`src/rtl/instruction_fetch_stage.sv`:
```
`default_nettype none
// ============================================================================
//  Module      : instruction_fetch_stage
//  Description : IF stage of a five-stage MIPS pipeline. Owns the PC, selects
//                next PC (jump > branch > stall > PC+4), latches the fetched
//                word into the IF/ID register, squashes on redirect.
//                Optional macro FETCH_RANGE_CHECK_EN enables a sticky
//                out-of-range fetch fault that freezes the front end.
//  Revision    : 1.0 - initial release
// ============================================================================
module instruction_fetch_stage #(
  parameter logic [31:0] RESET_PC   = 32'h0000_0000,
  parameter int          IMEM_BYTES = 56,
  parameter logic [31:0] NOP_INSTR  = 32'h0000_0000
) (
  input  logic        clk,
  input  logic        reset,
  output logic [31:0] imem_pc,
  input  logic [31:0] imem_instr,
  input  logic        stall,
  input  logic        jump_en,
  input  logic [25:0] jump_index,
  input  logic        branch_en,
  input  logic [31:0] branch_base,
  input  logic [15:0] branch_offset,
  output logic [31:0] if_id_instr,
  output logic [31:0] if_id_pc_plus4,
  output logic        if_id_valid,
  output logic        fetch_fault
);

  // Highest byte address at which a full word can still be fetched.
  localparam logic [31:0] c_last_fetch_pc = 32'(IMEM_BYTES - 4);

`ifdef FETCH_RANGE_CHECK_EN
  localparam logic c_range_check_on = 1'b1;
`else
  localparam logic c_range_check_on = 1'b0;
`endif

  logic [31:0] r_pc;
  logic [31:0] r_instr;
  logic [31:0] r_pc_plus4;
  logic        r_valid;
  logic        r_fault;

  logic [31:0] w_pc_plus4;
  logic [31:0] w_jump_tgt;
  logic [31:0] w_branch_tgt;
  logic [31:0] w_redirect_tgt;
  logic        w_redirect;
  logic        w_out_of_range;

  // Target arithmetic; all sums wrap modulo 2^32 and stay word aligned.
  always_comb begin
    w_pc_plus4     = r_pc + 32'd4;
    w_jump_tgt     = {r_pc_plus4[31:28], jump_index, 2'b00};
    w_branch_tgt   = branch_base + {{14{branch_offset[15]}}, branch_offset, 2'b00};
    w_redirect     = jump_en | branch_en;
    w_redirect_tgt = jump_en ? w_jump_tgt : w_branch_tgt;
    w_out_of_range = c_range_check_on & (r_pc > c_last_fetch_pc);
  end

  // PC and IF/ID register update; a latched fault freezes everything else.
  always_ff @(posedge clk or negedge reset) begin
    if (!reset) begin
      r_pc       <= RESET_PC;
      r_instr    <= NOP_INSTR;
      r_pc_plus4 <= 32'd0;
      r_valid    <= 1'b0;
      r_fault    <= 1'b0;
    end else if (r_fault) begin
      r_instr    <= NOP_INSTR;
      r_pc_plus4 <= 32'd0;
      r_valid    <= 1'b0;
    end else if (w_redirect) begin
      // Squash the wrong-path word; redirect beats a concurrent stall.
      r_pc       <= w_redirect_tgt;
      r_instr    <= NOP_INSTR;
      r_pc_plus4 <= 32'd0;
      r_valid    <= 1'b0;
    end else if (stall) begin
      r_pc       <= r_pc;
    end else if (w_out_of_range) begin
      r_fault    <= 1'b1;
      r_instr    <= NOP_INSTR;
      r_pc_plus4 <= 32'd0;
      r_valid    <= 1'b0;
    end else begin
      r_pc       <= w_pc_plus4;
      r_instr    <= imem_instr;
      r_pc_plus4 <= w_pc_plus4;
      r_valid    <= 1'b1;
    end
  end

  assign imem_pc        = r_pc;
  assign if_id_instr    = r_instr;
  assign if_id_pc_plus4 = r_pc_plus4;
  assign if_id_valid    = r_valid;
  assign fetch_fault    = r_fault;

endmodule
`default_nettype wire

```
`config.mk`:
```
export PLATFORM = asap7
export DESIGN_NAME = instruction_fetch_stage
export DESIGN_NICKNAME = d
export VERILOG_FILES = /design/src/rtl/instruction_fetch_stage.sv
export SDC_FILE = /design/constraint.sdc
export NUM_CORES = 1
export LEC_CHECK = 0
export BUFFER_PORTS_ARGS = -buffer_cell BUFx2_ASAP7_75t_R
export CAP_MARGIN = 15
export CORE_UTILIZATION = 50
export CORNER = TC
export CTS_CLUSTER_DIAMETER = 10
export DETAILED_ROUTE_END_ITERATION = 10
export GPL_TIMING_DRIVEN = 0
export PLACE_DENSITY_LB_ADDON = 0.15
export SLEW_MARGIN = 10
export SYNTH_ARGS = -nofsm -noshare
export SYNTH_HDL_FRONTEND = slang
export SYNTH_SLANG_ARGS = --single-unit
```
`constraint.sdc`:
```
# times in ps, capacitances in fF
create_clock -name clk -period 1057 [get_ports clk]
set_clock_uncertainty 10 [all_clocks]
set_input_delay 211.4 -clock clk [delete_from_list [all_inputs] [get_ports clk]]
set_output_delay 211.4 -clock clk [all_outputs]
set_load 10 [all_outputs]
```
`asap7_excerpts/config.mk`:
```
# Excerpt of asap7/config.mk
# The design's config.mk overrides what is set with ?=.
export DONT_USE_CELLS          = *x1p*_ASAP7* *xp*_ASAP7*
export DONT_USE_CELLS          += SDF* ICG*
export MIN_ROUTING_LAYER       ?= M2
export MIN_CLK_ROUTING_LAYER   ?= M4
export MAX_ROUTING_LAYER       ?= M7
```
`asap7_excerpts/tech.lef`:
```
# Excerpt of asap7/lef/asap7_tech_1x_201209.lef
LAYER M1
  TYPE ROUTING ;
  DIRECTION VERTICAL ;
  PITCH 0.036 ;
  WIDTH 0.018 ;
END M1
LAYER M2
  TYPE ROUTING ;
  DIRECTION HORIZONTAL ;
  WIDTH 0.018 ;
  PITCH 0.045 0.036 ;
END M2
LAYER M3
  TYPE ROUTING ;
  DIRECTION VERTICAL ;
  PITCH 0.036 ;
  WIDTH 0.018 ;
END M3
LAYER M4
  TYPE ROUTING ;
  DIRECTION HORIZONTAL ;
  PITCH 0.048 ;
  WIDTH 0.024 ;
END M4
LAYER M5
  TYPE ROUTING ;
  DIRECTION VERTICAL ;
  PITCH 0.048 ;
  WIDTH 0.024 ;
END M5
LAYER M6
  TYPE ROUTING ;
  DIRECTION HORIZONTAL ;
  PITCH 0.064 ;
  WIDTH 0.032 ;
END M6
LAYER M7
  TYPE ROUTING ;
  DIRECTION VERTICAL ;
  PITCH 0.064 ;
  WIDTH 0.032 ;
  TYPE ROUTING ;
  DIRECTION VERTICAL ;
END M7
# Excerpt of asap7/lef/asap7sc7p5t_28_R_1x_220121a.lef
SITE asap7sc7p5t
  CLASS CORE ;
  SIZE 0.054 BY 0.270 ;
END asap7sc7p5t
```
`asap7_excerpts/setRC.tcl`:
```
# Excerpt of asap7/setRC.tcl
# Resistance in kohm and capacitance in fF, per um of wire. Final timing uses extracted values instead.
set_layer_rc -layer M2 -resistance 4.62311E-02 -capacitance 1.84542E-01
set_layer_rc -layer M3 -resistance 3.63251E-02 -capacitance 1.53955E-01
set_layer_rc -layer M4 -resistance 2.03083E-02 -capacitance 1.89434E-01
set_layer_rc -layer M5 -resistance 1.93005E-02 -capacitance 1.71593E-01
set_layer_rc -layer M6 -resistance 1.18619E-02 -capacitance 1.76146E-01
set_layer_rc -layer M7 -resistance 1.25311E-02 -capacitance 1.47030E-01
set_wire_rc -signal -resistance 3.23151E-02 -capacitance 1.73323E-01
set_wire_rc -clock -resistance 5.13971E-02 -capacitance 1.44549E-01
```
`asap7_excerpts/cells.lib`:
```
/* Parts of the Liberty data used for synthesis and timing (excerpt, values as in the source).
   Cells: for some kinds of gate, the type with the most instances after synthesis (run 1). Some
   cells of the worst setup path after layout (run 1) are included. Delay tables are given for some
   arcs of that path, cut to the rows and columns near its slews and loads. Of an arc's conditions,
   only those that set its delay on the path are kept. All files have the units and conditions of
   the first. Everything else is left out. */
/* asap7/lib/NLDM/asap7sc7p5t_AO_RVT_TT_nldm_211120.lib.gz */
library (asap7sc7p5t_AO_RVT_TT_nldm_211120) {
  delay_model : table_lookup;
  capacitive_load_unit (1,ff);
  leakage_power_unit : "1pW";
  time_unit : "1ps";
  voltage_unit : "1V";
  nom_temperature : 25;
  nom_voltage : 0.7;
  operating_conditions (PVT_0P7V_25C) {
    process : 1;
    temperature : 25;
    voltage : 0.7;
  }
  lu_table_template (delay_template_7x7_x1) {
    variable_1 : input_net_transition;
    variable_2 : total_output_net_capacitance;
  }
  cell (AO21x1_ASAP7_75t_R) {
    area : 0.08748;
    leakage_power () {
      value : 121.333;
    }
    pin (Y) {
      direction : output;
      function : "(A1 * A2) + (B)";
    }
    pin (A1) {
      direction : input;
      capacitance : 0.556025;
    }
    pin (A2) {
      direction : input;
      capacitance : 0.57002;
    }
    pin (B) {
      direction : input;
      capacitance : 0.570737;
    }
  }
  cell (AO221x1_ASAP7_75t_R) {
    area : 0.1458;
    pin (Y) {
      direction : output;
      function : "(A1 * A2) + (B1 * B2) + (C)";
      timing () {
        related_pin : "B2";
        timing_sense : positive_unate;
        timing_type : combinational;
        when : "(A1 * !A2 * B1 * !C)";
        cell_fall (delay_template_7x7_x1) {
          index_1 ("20, 40, 80");
          index_2 ("1.44, 2.88");
          values ( \
            "35.1808, 41.1322", \
            "41.0643, 47.0071", \
            "49.9456, 56.0255" \
          );
        }
      }
    }
    pin (A1) {
      direction : input;
      capacitance : 0.47191;
    }
    pin (A2) {
      direction : input;
      capacitance : 0.437606;
    }
    pin (B1) {
      direction : input;
      capacitance : 0.517836;
    }
    pin (B2) {
      direction : input;
      capacitance : 0.484954;
    }
    pin (C) {
      direction : input;
      capacitance : 0.481658;
    }
  }
}
/* asap7/lib/NLDM/asap7sc7p5t_INVBUF_RVT_TT_nldm_220122.lib.gz */
library (asap7sc7p5t_INVBUF_RVT_TT_nldm_211120) {
  lu_table_template (delay_template_7x7_x1) {
    variable_1 : input_net_transition;
    variable_2 : total_output_net_capacitance;
  }
  cell (BUFx2_ASAP7_75t_R) {
    area : 0.0729;
    pin (Y) {
      direction : output;
      function : "A";
      timing () {
        related_pin : "A";
        timing_sense : positive_unate;
        timing_type : combinational;
        cell_fall (delay_template_7x7_x1) {
          index_1 ("5, 10, 20");
          index_2 ("1.44, 2.88, 5.76");
          values ( \
            "18.469, 21.5177, 26.7805", \
            "20.1543, 23.2247, 28.4881", \
            "23.8343, 26.8191, 32.0155" \
          );
        }
      }
    }
    pin (A) {
      direction : input;
      capacitance : 0.534279;
    }
  }
  cell (INVx1_ASAP7_75t_R) {
    area : 0.04374;
    leakage_power () {
      value : 51.1588;
    }
    pin (Y) {
      direction : output;
      function : "!A";
      timing () {
        related_pin : "A";
        timing_sense : negative_unate;
        timing_type : combinational;
        cell_fall (delay_template_7x7_x1) {
          index_1 ("20, 40");
          index_2 ("1.44, 2.88");
          values ( \
            "13.3743, 18.4017", \
            "17.8226, 24.5832" \
          );
        }
      }
    }
    pin (A) {
      direction : input;
      capacitance : 0.619928;
    }
  }
}
/* asap7/lib/NLDM/asap7sc7p5t_SEQ_RVT_TT_nldm_220123.lib */
library (asap7sc7p5t_SEQ_RVT_TT_nldm_220123) {
  cell (DFFASRHQNx1_ASAP7_75t_R) {
    area : 0.37908;
    leakage_power () {
      value : 288.555;
    }
    pin (QN) {
      direction : output;
      function : "IQN";
    }
    pin (CLK) {
      direction : input;
      capacitance : 0.462899;
    }
    pin (D) {
      direction : input;
      capacitance : 0.561679;
    }
    pin (RESETN) {
      direction : input;
      capacitance : 0.73979;
    }
    pin (SETN) {
      direction : input;
      capacitance : 1.07945;
    }
    ff (IQN,IQNN) {
      clear : "!SETN";
      clocked_on : "CLK";
      next_state : "!D";
      preset : "!RESETN";
    }
  }
}
/* asap7/lib/NLDM/asap7sc7p5t_SIMPLE_RVT_TT_nldm_211120.lib.gz */
library (asap7sc7p5t_SIMPLE_RVT_TT_nldm_211120) {
  lu_table_template (delay_template_7x7_x1) {
    variable_1 : input_net_transition;
    variable_2 : total_output_net_capacitance;
  }
  cell (AND2x2_ASAP7_75t_R) {
    area : 0.08748;
    leakage_power () {
      value : 149.786;
    }
    pin (Y) {
      direction : output;
      function : "(A * B)";
      timing () {
        related_pin : "A";
        timing_sense : positive_unate;
        timing_type : combinational;
        cell_fall (delay_template_7x7_x1) {
          index_1 ("10, 20");
          index_2 ("1.44, 2.88, 5.76");
          values ( \
            "21.725, 24.9537, 30.1952", \
            "25.4196, 28.5315, 33.8085" \
          );
        }
      }
    }
    pin (A) {
      direction : input;
      capacitance : 0.483326;
    }
    pin (B) {
      direction : input;
      capacitance : 0.526322;
    }
  }
  cell (FAx1_ASAP7_75t_R) {
    area : 0.20412;
    pin (CON) {
      direction : output;
      function : "(!A * !B) + (!A * !CI) + (!B * !CI)";
      timing () {
        related_pin : "CI";
        timing_sense : negative_unate;
        timing_type : combinational;
        when : "(!A * B)";
        cell_rise (delay_template_7x7_x1) {
          index_1 ("10, 20, 40");
          index_2 ("0.72, 1.44");
          values ( \
            "20.0723, 25.8776", \
            "23.0903, 28.9828", \
            "29.4827, 35.5839" \
          );
        }
      }
    }
    pin (SN) {
      direction : output;
      function : "(A * B * !CI) + (A * !B * CI) + (!A * B * CI) + (!A * !B * !CI)";
    }
    pin (A) {
      direction : input;
      capacitance : 1.82696;
    }
    pin (B) {
      direction : input;
      capacitance : 1.99671;
    }
    pin (CI) {
      direction : input;
      capacitance : 1.49446;
    }
  }
  cell (OR4x1_ASAP7_75t_R) {
    area : 0.10206;
    pin (Y) {
      direction : output;
      function : "(A) + (B) + (C) + (D)";
      timing () {
        related_pin : "C";
        timing_sense : positive_unate;
        timing_type : combinational;
        cell_fall (delay_template_7x7_x1) {
          index_1 ("10, 20, 40");
          index_2 ("0.72, 1.44, 2.88, 5.76");
          values ( \
            "37.0221, 41.0928, 47.6996, 58.7343", \
            "39.0437, 43.1296, 49.7185, 60.7637", \
            "42.902, 46.9748, 53.553, 64.5761" \
          );
        }
      }
    }
    pin (A) {
      direction : input;
      capacitance : 0.596175;
    }
    pin (B) {
      direction : input;
      capacitance : 0.551855;
    }
    pin (C) {
      direction : input;
      capacitance : 0.547777;
    }
    pin (D) {
      direction : input;
      capacitance : 0.567232;
    }
  }
  cell (XNOR2x2_ASAP7_75t_R) {
    area : 0.16038;
    pin (Y) {
      direction : output;
      function : "(A * B) + (!A * !B)";
      timing () {
        related_pin : "A";
        timing_sense : negative_unate;
        timing_type : combinational;
        when : "!B";
        cell_rise (delay_template_7x7_x1) {
          index_1 ("5, 10, 20");
          index_2 ("1.44, 2.88");
          values ( \
            "28.9337, 32.2517", \
            "30.276, 33.5852", \
            "32.8098, 36.1155" \
          );
        }
      }
    }
    pin (A) {
      direction : input;
      capacitance : 0.972655;
    }
    pin (B) {
      direction : input;
      capacitance : 0.940348;
    }
  }
}
```
======== Word level (Yosys, flattened, before mapping) ========
Index checks and enable logic that the tools add are counted.
word-level totals
  logic and storage cells ................. 24
  latch bits .............................. 0
  RAM bits ................................ 0
  bits in read-only memories .............. 0
  output and inout bits ................... 98
  bits in registers ....................... 98
  memories ................................ 0
cells by class
  $mul .................................... 0
  shifts and indexed selects .............. 0
  add/subtract/negate cells ............... 2
  $lt $le $gt $ge ......................... 0
  bitwise operators ....................... 2
  mux-type cells .......................... 12
  reduce and logical (&&, ||, !) cells .... 1
  equality and inequality tests ........... 2
  div/mod/pow operators ................... 0
operators by type and width
  kind                                                             count
  32-bit two-way mux                                               8
  32-bit by 3-bit adder with 32-bit output, second input constant  1
  32-bit adder                                                     1
  1-bit two-way mux                                                4
  3-bit by 1-bit != test with 1-bit output, second input constant  1
  2-bit by 1-bit != test with 1-bit output, second input constant  1
  2-bit AND reduction                                              1
  1-bit inverter                                                   1
  1-bit bitwise OR                                                 1

======== Depth between registers and ports, before layout ========
Gate-level depths: netlist (run 1).
  depth in word-level cells ............... 4
  depth in mapped cells ................... 10
  gate-level depth less buffers ........... 10

======== Worst setup path after synthesis (run 1) ========
OpenSTA, ideal clock, no wires.
  path kind ............................... input port to flip-flop
  start point ............................. input branch_offset[0]
  end point ............................... register r_pc[30], in the netlist imem_pc[30]
  arrival ................................. 504.3 ps
  required time ........................... 1026.4 ps
  stages on the path ...................... 10
  slack ................................... 522.1 ps
  cell sequence ........................... AND2x2 -> FAx1 -> INVx1 -> AO221x1 -> AND5x1 -> OR4x1 -> AO32x1 -> AO21x1 -> XNOR2x2 -> AO221x2
on the way
  cells in the longest elaborated chain, start to end .. 3
RTL lines
  what                    line  RTL
  start: declaration      25    input logic [15:0] branch_offset,
  32-bit adder            58    w_branch_tgt = branch_base + {{14{branch_offset[15]}}, branch_offset, 2'b00};
  32-bit two-way mux      60    w_redirect_tgt = jump_en ? w_jump_tgt : w_branch_tgt;
  32-bit two-way mux      76    end else if (w_redirect) begin
  end signal: assignment  78    r_pc <= w_redirect_tgt;
  end signal: assignment  83    r_pc <= r_pc;
  end signal: assignment  90    r_pc <= w_pc_plus4;
  end: declaration        41    logic [31:0] r_pc;
No other way between the ends.
A chain may end at the register's enable or synchronous reset.

======== Worst setup path after layout (run 1) ========
Same ends and word-level chain as after synthesis.

======== Cells and area after synthesis (run 1), for the excerpt's cell types ========
cells by type
  cell type                      count  total area (µm²)
  INVx1                          118    5.161
  AND2x2                         108    9.448
  DFFASRHQNx1                    97     36.771
  AO21x1                         85     7.436
  BUFx2                          57     4.155
  XNOR2x2                        44     7.057
  OR4x1                          17     1.735
  AO221x1                        13     1.895
  FAx1                           1      0.204
  types not in the excerpt (33)  339    37.821
  all cells                      879    111.683

======== Cell delays on the worst setup path of the routed design (run 1) ========
With extracted wires. A load is pins plus wire; the timer also models wire resistance, so a delay can differ from the table's value at that load.
start of the path
  path kind ............................... input port to flip-flop
  arrival at the input port ............... 211.4 ps
arc by arc
  cell type  timing arc  transitions  wire delay to the input (ps)  input transition (ps)  load capacitance (fF)  cell delay (ps)
  BUFx2      A->Y        fall->fall   0.0                           0.2                    2.78                   19.5
  AND2x2     A->Y        fall->fall   0.2                           14.3                   2.72                   26.0
  FAx1       CI->CON     fall->rise   0.2                           14.3                   0.65                   20.8
  INVx1      A->Y        rise->fall   0.0                           33.5                   1.75                   17.6
  AO221x1    B2->Y       fall->fall   0.1                           20.0                   1.89                   36.9
  AND5x1     C->Y        fall->fall   0.3                           20.6                   3.87                   36.8
  OR4x1      C->Y        fall->fall   0.5                           31.4                   1.88                   47.2
  AO32x1     A1->Y       fall->fall   0.2                           22.8                   5.24                   47.8
  AO21x1     A1->Y       fall->fall   0.9                           43.6                   1.01                   31.8
  XNOR2x2    A->Y        fall->rise   0.1                           12.5                   1.32                   30.6
  AO221x2    B2->Y       rise->rise   0.2                           11.9                   0.79                   27.7
end of the path
  arrival ................................. 556.9 ps
  required time ........................... 1096.2 ps
  slack ................................... 539.3 ps

==> results of run 1 <==
## registers in the layout, indices dropped and copies added (netlist names)
register / count
if_id_pc_plus4: 32
if_id_valid: 1
imem_pc: 32
if_id_instr: 32
## power by group through the flow
stage	clock [mW]	combinational (mW)	sequential [mW]
floorplan	0	0.107	0.0894
global placement	0	0.135	0.0904
detailed placement	0	0.137	0.0904
CTS	0.0639	0.137	0.0880
global route	0.0671	0.142	0.0885
finish	0.0640	0.137	0.0881
## cell usage after synthesis, types with 2 or more instances
library cell / instances / area (um2)
OAI22x1_ASAP7_75t_R: 11 / 1.60
AOI22x1_ASAP7_75t_R: 4 / 0.583
AO31x2_ASAP7_75t_R: 2 / 0.467
OR3x1_ASAP7_75t_R: 42 / 3.67
MAJx2_ASAP7_75t_R: 9 / 1.18
AO22x1_ASAP7_75t_R: 3 / 0.394
AO222x2_ASAP7_75t_R: 3 / 0.525
OR4x1_ASAP7_75t_R: 17 / 1.74
NAND3x1_ASAP7_75t_R: 5 / 0.802
NOR2x1_ASAP7_75t_R: 15 / 1.31
OR5x1_ASAP7_75t_R: 4 / 0.467
AND2x2_ASAP7_75t_R: 108 / 9.45
AO221x1_ASAP7_75t_R: 13 / 1.90
AO32x1_ASAP7_75t_R: 19 / 2.22
NAND2x1_ASAP7_75t_R: 35 / 3.06
AOI211x1_ASAP7_75t_R: 5 / 0.875
AND3x1_ASAP7_75t_R: 30 / 2.62
OA211x2_ASAP7_75t_R: 18 / 2.10
AND4x1_ASAP7_75t_R: 11 / 1.12
XNOR2x2_ASAP7_75t_R: 44 / 7.06
NOR3x1_ASAP7_75t_R: 3 / 0.481
OA22x2_ASAP7_75t_R: 6 / 0.875
AO21x1_ASAP7_75t_R: 85 / 7.44
OA21x2_ASAP7_75t_R: 30 / 3.06
OAI21x1_ASAP7_75t_R: 16 / 1.87
DFFASRHQNx1_ASAP7_75t_R: 97 / 36.8
AOI21x1_ASAP7_75t_R: 12 / 1.40
INVx1_ASAP7_75t_R: 118 / 5.16
OR2x2_ASAP7_75t_R: 19 / 1.66
BUFx2_ASAP7_75t_R: 57 / 4.16
AND5x1_ASAP7_75t_R: 5 / 0.583
XOR2x2_ASAP7_75t_R: 23 / 3.69
## layout by cell type (no fill, tap or decap), types with 12 or more instances in the layout
cell type / instances
TIEHIx1_ASAP7_75t_R: 97
AO221x1_ASAP7_75t_R: 13
OA21x2_ASAP7_75t_R: 30
AO32x1_ASAP7_75t_R: 19
AND3x1_ASAP7_75t_R: 30
OA211x2_ASAP7_75t_R: 18
NOR2x1_ASAP7_75t_R: 15
DFFASRHQNx1_ASAP7_75t_R: 97
AND2x2_ASAP7_75t_R: 108
OR2x2_ASAP7_75t_R: 19
AO21x1_ASAP7_75t_R: 85
NAND2x1_ASAP7_75t_R: 35
OR3x1_ASAP7_75t_R: 42
AOI21x1_ASAP7_75t_R: 12
OAI21x1_ASAP7_75t_R: 16
OR4x1_ASAP7_75t_R: 17
BUFx2_ASAP7_75t_R: 249
XNOR2x2_ASAP7_75t_R: 44
XOR2x2_ASAP7_75t_R: 23
INVx1_ASAP7_75t_R: 118
## how the worst max path moves through the flow
| stage | endpoint | slack, ps | cells after the start |
|---|---|---|---|
| after floorplan | imem_pc[30] | 522 | 10 |
| after global placement | imem_pc[30] | 473 | 11 |
| after detailed placement | imem_pc[30] | 471 | 11 |
| after CTS | imem_pc[30] | 542 | 11 |
| after global routing | imem_pc[30] | 536 | 11 |
| final | imem_pc[30] | 539 | 11 |
## per-stage QoR
step	hold slack (ps)	utilization
3_5_place_dp	47.5	0.605
3_3_place_gp	47.3	0.602
4_1_cts	46.5	0.615
6_report	45.7	0.615
2_1_floorplan	44.8	-
5_1_grt	47.5	0.615
## layout make-up
type                       instances  area, um2  share of cell area
clock buffer                      10       1.12             0.00825
timing repair buffer             195       14.8               0.109
multi-input combinational        603       65.3               0.480
buffer                            59       4.39              0.0323
inverter                         118       5.16              0.0379
sequential                        97       36.8               0.270
tap                              110       3.21              0.0236
clock inverter                     6       1.01             0.00739
tie                               98       4.29              0.0315
## cells by family after synthesis
logic type               count (synthesis)  synth area share
AO/OA/AOI/OAI                          230             0.232
XOR/XNOR                                68            0.0978
adder cells (fa/ha/maj)                 10            0.0124
buffers and inverters                  177            0.0855
flip-flops                              97             0.329
other                                    2          0.000783
AND/OR/NAND/NOR                        295             0.242
## per-layer routing
layer  GRT usage  wire, um  vias to the layer above
M1             -         -                     3493
M2         0.280      1020                     5072
M3         0.250      1420                      686
M4        0.0318       374                      105
M5        0.0241        81                        0
M6             0         0                        0
M7             0         0                        -
==> key figures, run 1 <==
Outcome
  • Result of the run: completed

Final layout
  • Number of non-filler instances in the completed layout: 1296
  • Number of diodes: 0
  • Share of cells above drive strength 1: 0.451
  • Fill cells: 1312
  • Design Area, Final: 136 um2
  • Number of nets in the layout: around 1.3k
  • Signed area change from the synthesized netlist to the final layout: 21.8%

Global routing
  • Gr usage total: 0.120
  • First-pass GRT wire length: about 4400 um
  • Sum of overflow across all layers after global routing: 0
  • Maximum number of pins on one net before global-route repair: 41
  • Via count of the first global-routing pass: 8433

Worst hold path
  • Hold Crit Depth: 1
  • Worst Hold Launch: if_id_pc_plus4[7]
  • Class of the worst hold path: reg -> reg
  • Hold endpoint: if_id_pc_plus4[7]

Timing
  • Time the worst path needs with I/O delays and setup: 518 ps
  • Rel. slew slack: 0.711
  • Setup repair after global routing missed its margin: false
  • Final max-slew violation count: 0
  • Worst slew pin tran: slightly above 90 ps
  • Final hold violation count: 0
  • Slack of the critical path: 539 ps
  • Highest attainable clock frequency: 1.93 GHz
  • Count of final setup violators: 0
  • Total Negative Setup Slacks: 0 ps
  • Part of the cycle the worst path needs: 0.490

Worst setup path
  • Data arrival time of the critical path: 557 ps
  • Reg2reg path depth: 9
  • Cell family contributing the most delay on the critical path: compound AO/OA/AOI/OAI gates
  • CP Class: in -> reg
  • Critical path launch point type: input pin
  • Worst R2R End: imem_pc[30]
  • Number of buffer and inverter instances along the worst setup path: 2
  • Reg2Reg Setup Slack: ~590 ps
  • Critical Path, Cell by Cell: BUFx2 -> AND2x2 -> FAx1 -> INVx1 -> AO221x1 -> AND5x1 -> OR4x1 -> AO32x1 -> AO21x1 -> XNOR2x2 -> AO221x2
  • CP Capture Type: register
  • Library cell contributing the largest single delay on the critical path: AO32x1_ASAP7_75t_R
  • Largest fanout on the critical path: 5
  • Startpoint of the worst setup timing path: branch_offset[0]
  • Crit path required time: between 1000 and 1500 ps
  • Delay of the slowest cell on the worst path: 48 ps
  • Startpoint of the worst register-to-register path: imem_pc[2]

Place
  • Gp weighted congestion: 0.591
  • Post-placement cell count: 1280
  • Setup WS pre-CTS: 471 ps
  • Count of buffers inserted at the top-level ports: 193
  • Detailed-placement wirelength estimate: between 2000 and 2500 um
  • Cell Area, Placed: roughly 130 um2

Synth
  • Post-Synthesis Mean Instance Area: 0.127 um2
  • Synth cell types: 42
  • Asr flop ratio synth: 1.00
  • Post-Syn Area: approximately 110 um2
  • Synthesis-stage register bit count: 97
  • Ys flop type: DFFASRHQNx1_ASAP7_75t_R
  • Sequential cell area fraction in the yosys report: 0.329
  • Warnings, synthesis: 1
  • Syn Inst Count: 879

Clock network
  • CTS tree: done
  • H-Tree Level Count: 3
  • CTS sink cnt: 97
  • Clock latency reported for the late side of the worst-skew pair: 69 ps
  • Number of buffers created by CTS: 9
  • Maximum count of clock buffers along a single path: 2
  • Number of buffers added for setup after CTS: 0
  • Clock root buffer master: BUFx4_ASAP7_75t_R
  • Worst-path clk slew: 30 ps
  • Post-cts hold buffer count: 0
  • Post-cts resize count: 0

Power and ir drop
  • Switching share of power: 0.447
  • Part of the power in the clock network: 0.221
  • VDD IR-drop max: 0.724 mV
  • Internal Pwr Total: 0.160 mW
  • Standby leakage power: 99.8 nW
  • Part of the total power dissipated in combinational logic: 0.474
  • Total power of the final layout: 0.289 mW
  • P_sw: 0.129 mW
  • Power per cell area: 2130 mW/mm2
  • Sequential fraction of design power: 0.305

Floorplan
  • I/O pin cnt: 209
  • Die Wd: roughly 17 um
  • Die Outline Area: approximately 290 um2
  • Initial core utilization: 0.505
  • Die extent in y: 16.9 um
  • Placement Rows: 55
  • Core area: 221 um2

Routing
  • Antenna Nets Post-Route: 0
  • DRC violations left: 0
  • Routed wire length: 2890 um
  • Wirelength per Cell: 2.23 um
  • Total via count in the routed design: 9356
  • Number of DRC violations after detailed-routing iteration 0: about 210
  • Detailed-router iteration count before antenna repair: 4
  • Mean number of vias per cell: 7.22

Run
  • Max-cap violation count: 0
(Power assumes the default switching activity.)
==> run 2: changes to the inputs <==
- ABC_AREA: not set -> 1
- clock period: 1057 -> 480 ps (I/O delays scaled with it)
==> run 2 against run 1 <==
Synthesized area grew 14%. Register-to-register slack lost 460 ps. Worst hold slack lost 24 ps. Clock power grew 120%. Die area grew 13%. Design area grew 12%. Critical path type is now reg -> reg. Critical endpoint is now imem_pc[22]. Largest cell class unchanged.
==> key figures, run 2 <==
Synth
  • Warnings, synthesis: 1
  • Synthesis-stage register bit count: 97
  • Library cell occupying the most area in the post-synthesis netlist: DFFASRHQNx1_ASAP7_75t_R
  • Post-Syn Area: 128 um2
  • Cell types with the highest counts after synthesis: INVx1_ASAP7_75t_R, AOI21x1_ASAP7_75t_R, DFFASRHQNx1_ASAP7_75t_R
  • Synth cell types: 39
  • Sequential cell area fraction in the yosys report: 0.288
  • Most frequent cell after synthesis: INVx1_ASAP7_75t_R
  • Post-Synthesis Mean Instance Area: about 0.12 um2
  • Syn Inst Count: 1034
  • Asr flop ratio synth: 1.00
  • Leading cell types by total area after synthesis: DFFASRHQNx1_ASAP7_75t_R, AOI21x1_ASAP7_75t_R, OAI21x1_ASAP7_75t_R
  • Ys flop type: DFFASRHQNx1_ASAP7_75t_R
  • Portion of synthesized cell area occupied by the leading cell type: 0.288

Clock network
  • Post-cts hold buffer count: 0
  • Number of buffers created by CTS: 9
  • Clock root buffer master: BUFx4_ASAP7_75t_R
  • Worst-path clk slew: 33 ps
  • Number of buffers added for setup after CTS: 0
  • Post-cts resize count: 0
  • Clock latency reported for the late side of the worst-skew pair: 69 ps
  • CTS sink cnt: 97
  • Maximum count of clock buffers along a single path: 2
  • CTS tree: done
  • H-Tree Level Count: 3

Global routing
  • Via count of the first global-routing pass: between 9k and 10k
  • Sum of overflow across all layers after global routing: 0
  • Gr usage total: 0.115
  • Grt M2 use: 0.279
  • First-pass GRT wire length: about 4800 um
  • M4 Usage GRT: 0.0193
  • Busiest metal layer after global routing: M2
  • Global Route M3 Usage: 0.231
  • Maximum number of pins on one net before global-route repair: 36

Timing
  • Setup repair after global routing missed its margin: false
  • Total Negative Setup Slacks: 0 ps
  • Final hold violation count: 0
  • Part of the cycle the worst path needs: 0.731
  • Final max-slew violation count: 0
  • Count of final setup violators: 0
  • Worst-case hold slack: 21.5 ps
  • Highest attainable clock frequency: around 2.9 GHz
  • Time the worst path needs with I/O delays and setup: 351 ps
  • Rel. slew slack: 0.655
  • Worst slew pin tran: approximately 110 ps

Place
  • Gp weighted congestion: 0.598
  • Detailed-placement wirelength estimate: 2690 um
  • Count of buffers inserted at the top-level ports: 205
  • Post-placement cell count: 1453

Floorplan
  • Die Outline Area: 323 um2
  • Die extent in y: 18.0 um
  • Core area: 249 um2
  • I/O pin cnt: roughly 210
  • Die Wd: 18.0 um
  • Initial core utilization: 0.512
  • Placement Rows: 58

Worst setup path
  • CP Class: reg -> reg
  • Critical path launch point type: register
  • Critical Path, Cell by Cell: NOR2x2 -> AND2x2 -> NAND2x2 -> NOR2x1 -> INVx1 -> NOR2x1 -> NOR2x1 -> OA21x2 -> NOR2x1 -> AOI21x1
  • Delay of the slowest cell on the worst path: roughly 84 ps
  • Crit path required time: 519 ps
  • Library cell contributing the largest single delay on the critical path: DFFASRHQNx1_ASAP7_75t_R
  • Cell family contributing the most delay on the critical path: simple AND/OR/NAND/NOR gates
  • Top cell by count, worst path: NOR2x1_ASAP7_75t_R
  • CP Capture Type: register
  • Number of buffer and inverter instances along the worst setup path: 1
  • Largest fanout on the critical path: 8
  • Data arrival time of the critical path: 390 ps

Routing
  • Number of DRC violations after detailed-routing iteration 0: 150
  • Routed wire length: a little over 3000 um
  • Total via count in the routed design: approximately 10k
  • Mean number of vias per cell: 6.98
  • DRC violations left: 0
  • Antenna Nets Post-Route: 0
  • Wirelength per Cell: 2.10 um
  • Detailed-router iteration count before antenna repair: 4

Power and ir drop
  • Standby leakage power: 106 nW
  • Power per cell area: 4520 mW/mm2
  • VDD IR-drop max: 2.11 mV

Final layout
  • Number of diodes: 0
  • Signed area change from the synthesized netlist to the final layout: 19.5%
  • Share of cells above drive strength 1: 0.302
  • Highest-count cells in the layout ignoring fill and taps: BUFx2_ASAP7_75t_R, INVx1_ASAP7_75t_R, AOI21x1_ASAP7_75t_R
  • Leading cell type in the layout, fill and taps excluded: BUFx2_ASAP7_75t_R
  • Number of non-filler instances in the completed layout: 1469
  • Number of nets in the layout: approximately 1.5k

Outcome
  • Result of the run: completed

Worst hold path
  • Class of the worst hold path: in -> async

Run
  • Max-cap violation count: 0
## run 2: power breakdown
part           leakage, nW  switching [mW]  total [mW]  internal, mW
sequential            15.2          0.0169       0.199         0.182
clock                 2.19          0.0889       0.141        0.0521
combinational         88.6           0.234       0.349         0.115
## run 2: path summary, 6_finish.rpt
kind                                   start           endpoint  slack, ps  cells after the start
max reg2reg                       imem_pc[2]        imem_pc[22]        129                     10
max                               imem_pc[2]        imem_pc[22]        129                     10
min in group clk               imem_instr[3]     if_id_instr[3]         30                      2
max in group asynchronous              reset    if_id_instr[20]        321                      3
min reg2reg                if_id_pc_plus4[3]  if_id_pc_plus4[3]         47                      1
min                                    reset        imem_pc[24]         22                      1
## run 2: cell families (layout without fill, tap and decap cells)
kind of cell	count (synthesis)	count (layout)	synth area share
other cells	2	98	0.000685
compound gates	341	341	0.298
xor+xnor	55	55	0.0691
simple gates	325	325	0.251
buf+inv	213	436	0.0912
flops	97	97	0.288
fa+ha+maj	1	1	0.00160
## run 2: per-layer routing
layer,routed length [um],vias to the layer above
M7,0,-
M4,330,133
M1,-,3916
M5,146,0
M6,0,0
M2,1120,5582
M3,1490,623
## run 2: final cells by class
class	instances	area (um2)
flip-flops and latches	97	36.8
inverters	176	7.86
clock buffers	11	1.20
tie cells	98	4.29
plain buffers	37	3.79
clock inverters	5	0.569
repair buffers	207	15.6
well taps	116	3.38
multi-input cells	722	79.2
fillers	1527	96.8
## run 2: worst reg2reg max path: stages, from the launching register on
cell                     delay (ps)
DFFASRHQNx1_ASAP7_75t_R          84
NOR2x2_ASAP7_75t_R               26
AND2x2_ASAP7_75t_R               31
NAND2x2_ASAP7_75t_R              20
NOR2x1_ASAP7_75t_R               39
INVx1_ASAP7_75t_R                31
NOR2x1_ASAP7_75t_R               22
NOR2x1_ASAP7_75t_R               13
OA21x2_ASAP7_75t_R               27
NOR2x1_ASAP7_75t_R               15
AOI21x1_ASAP7_75t_R              13
## run 2: per-stage QoR
stage	area [um2]	power [mW]	utilization	setup WS (ps)
2_1_floorplan	132	0.478	-	125
3_3_place_gp	150	0.550	0.602	79.0
4_1_cts	153	0.692	0.612	133
6_report	153	0.690	0.612	129
3_5_place_dp	151	0.554	0.605	76.6
5_1_grt	153	0.713	0.612	120
==> run 3: changes to the inputs <==
- clock period: 480 -> 320 ps (I/O delays scaled with it)
==> run 3 against run 2 <==
Cell count is 3.5% higher. Design area is 3.3% higher. Register-to-register slack worse by 130 ps. Critical path type unchanged.
==> key figures, run 3 (same netlist as run 2, synthesis figures left out) <==
Final layout
  • Post-layout utilization of the core: 0.632
  • Share of cells above drive strength 1: 0.336
  • Number of nets in the layout: 1512
  • Leading cell type in the layout, fill and taps excluded: BUFx2_ASAP7_75t_R
  • Fill cells: roughly 1.5k
  • Number of diodes: 0
  • Highest-count cells in the layout ignoring fill and taps: BUFx2_ASAP7_75t_R, INVx1_ASAP7_75t_R, AOI21x1_ASAP7_75t_R
  • Signed area change from the synthesized netlist to the final layout: 23.4%

Routing
  • DRC violations left: 0
  • Number of DRC violations after detailed-routing iteration 0: approximately 170
  • Total via count in the routed design: between 10k and 15k
  • Routed M4 length: 330 um
  • Antenna Nets Post-Route: 0
  • Wire length on M2: 1140 um
  • Wirelength per Cell: 2.10 um
  • Routed wire length: 3190 um
  • Mean number of vias per cell: 6.81
  • Routed wl M3: between 1500 and 2000 um
  • Detailed-router iteration count before antenna repair: 4

Clock network
  • Maximum count of clock buffers along a single path: 2
  • H-Tree Level Count: 3
  • CTS sink cnt: 97
  • CTS tree: done
  • Clock latency reported for the late side of the worst-skew pair: 70 ps
  • Number of buffers created by CTS: 9
  • Clock root buffer master: BUFx4_ASAP7_75t_R
  • Worst-path clk slew: between 30 and 40 ps

Worst setup path
  • Reg2reg path depth: 10
  • Library cell contributing the largest single delay on the critical path: DFFASRHQNx1_ASAP7_75t_R
  • Worst R2R End: imem_pc[19]
  • Crit path required time: 359 ps
  • CP Class: reg -> reg
  • CP Depth: 10
  • Cell family contributing the most delay on the critical path: simple AND/OR/NAND/NOR gates
  • Critical path launch point type: register
  • Data arrival time of the critical path: approximately 360 ps
  • Delay of the slowest cell on the worst path: 82 ps
  • Startpoint of the worst register-to-register path: imem_pc[3]
  • Number of buffer and inverter instances along the worst setup path: 1
  • CP Capture Type: register
  • Critical Path, Cell by Cell: NOR2x2 -> AND2x4 -> NAND2x2 -> NOR2x2 -> NAND2x2 -> BUFx3 -> OA21x2 -> AOI211x1 -> NOR2x1 -> AOI21x1
  • Reg2Reg Setup Slack: 3 ps
  • Largest fanout on the critical path: 6

Global routing
  • Global Route M3 Usage: 0.248
  • First-pass GRT wire length: 4940 um
  • Maximum number of pins on one net before global-route repair: 38
  • Sum of overflow across all layers after global routing: 0
  • Gr usage total: 0.119
  • Grt M2 use: 0.275
  • Busiest metal layer after global routing: M2
  • M4 Usage GRT: 0.0224
  • Via count of the first global-routing pass: ~9.6k

Timing
  • Count of final setup violators: 0
  • Highest attainable clock frequency: 3.16 GHz
  • Final hold violation count: 0
  • Setup repair after global routing missed its margin: true
  • Total Negative Setup Slacks: 0 ps
  • Rel. slew slack: 0.580
  • Part of the cycle the worst path needs: 0.990
  • Final max-slew violation count: 0
  • Worst slew pin tran: 134 ps
  • Time the worst path needs with I/O delays and setup: approximately 320 ps

Worst hold path
  • Class of the worst hold path: in -> async

Floorplan
  • Placement Rows: 58
  • Die Outline Area: 323 um2
  • Core area: 249 um2
  • Die extent in y: 18.0 um
  • Die Wd: 18.0 um
  • I/O pin cnt: about 210
  • Initial core utilization: 0.512

Power and ir drop
  • Standby leakage power: ~110 nW
  • Part of the total power dissipated in combinational logic: 0.516
  • Internal Pwr Total: 0.526 mW
  • P_sw: 0.527 mW
  • VDD IR-drop max: 3.27 mV
  • Total power of the final layout: 1.05 mW
  • Power per cell area: about 6700 mW/mm2
  • Sequential fraction of design power: 0.283
  • Switching share of power: 0.500
  • Part of the power in the clock network: 0.201

Place
  • Gp weighted congestion: slightly below 0.6
  • Count of buffers inserted at the top-level ports: between 200 and 250
  • Detailed-placement wirelength estimate: 2700 um

Outcome
  • Result of the run: completed

Run
  • Max-cap violation count: 0
## run 3: layer usage
metal,vias up,share of wire
M2,5577,0.36
M5,2,0.044
M6,0,0
M4,127,0.10
M3,638,0.50
M7,-,0
M1,4020,-
## run 3: worst max path at each step
stage,from,end,slack (ps)
floorplan,branch_offset[0],imem_pc[16],-3
global placement,branch_offset[0],imem_pc[18],-49
detailed placement,branch_offset[0],imem_pc[18],-50
CTS,imem_pc[3],imem_pc[19],1
global route,imem_pc[3],imem_pc[19],-8
finish,imem_pc[3],imem_pc[19],3
## run 3: layout make-up
class                      instances  area [um2]  area share
sequential                        97        36.8       0.233
multi-input combinational        722        79.7       0.506
buffer                            37        3.79      0.0240
inverter                         176        7.92      0.0502
clock inverter                     7        1.21     0.00768
tie                               98        4.29      0.0272
tap                              116        3.38      0.0215
clock buffer                       9       0.919     0.00583
timing repair buffer             259        19.6       0.124
## run 3: timing repair
item,CTS,global route
pin swaps,6,7
endpoints found under the setup margin,31,12
resized for setup,7,2
setup buffers,8,8
endpoints found under the hold margin,58,5
hold buffers,31,5
## run 3: power groups by stage
stage | Combinational (mW) | Clock [mW] | Sequential, mW
finish | 0.544 | 0.212 | 0.298
detailed placement | 0.524 | 0 | 0.307
CTS | 0.535 | 0.214 | 0.298
global placement | 0.519 | 0 | 0.307
global route | 0.566 | 0.225 | 0.299
floorplan | 0.413 | 0 | 0.304
## run 3: through the flow
stage	setup slack [ps]	hold WS, ps	cells	area (um2)
2_1_floorplan	-2.61	32.8	1130	132
3_3_place_gp	-49.4	47.5	1451	150
3_5_place_dp	-50.2	50.5	1453	151
6_report	3.07	3.27	1521	158
4_1_cts	1.28	0.124	1508	156
5_1_grt	-8.18	3.48	1521	158
## run 3: worst reg2reg max path, delay by kind of cell, from the launching register on
kind                   cells  stage delay, ps
and+or+nand+nor            6             123
buffers and inverters      1              24
DFF                        1              82
AOI/OAI and AO/OA          3              58
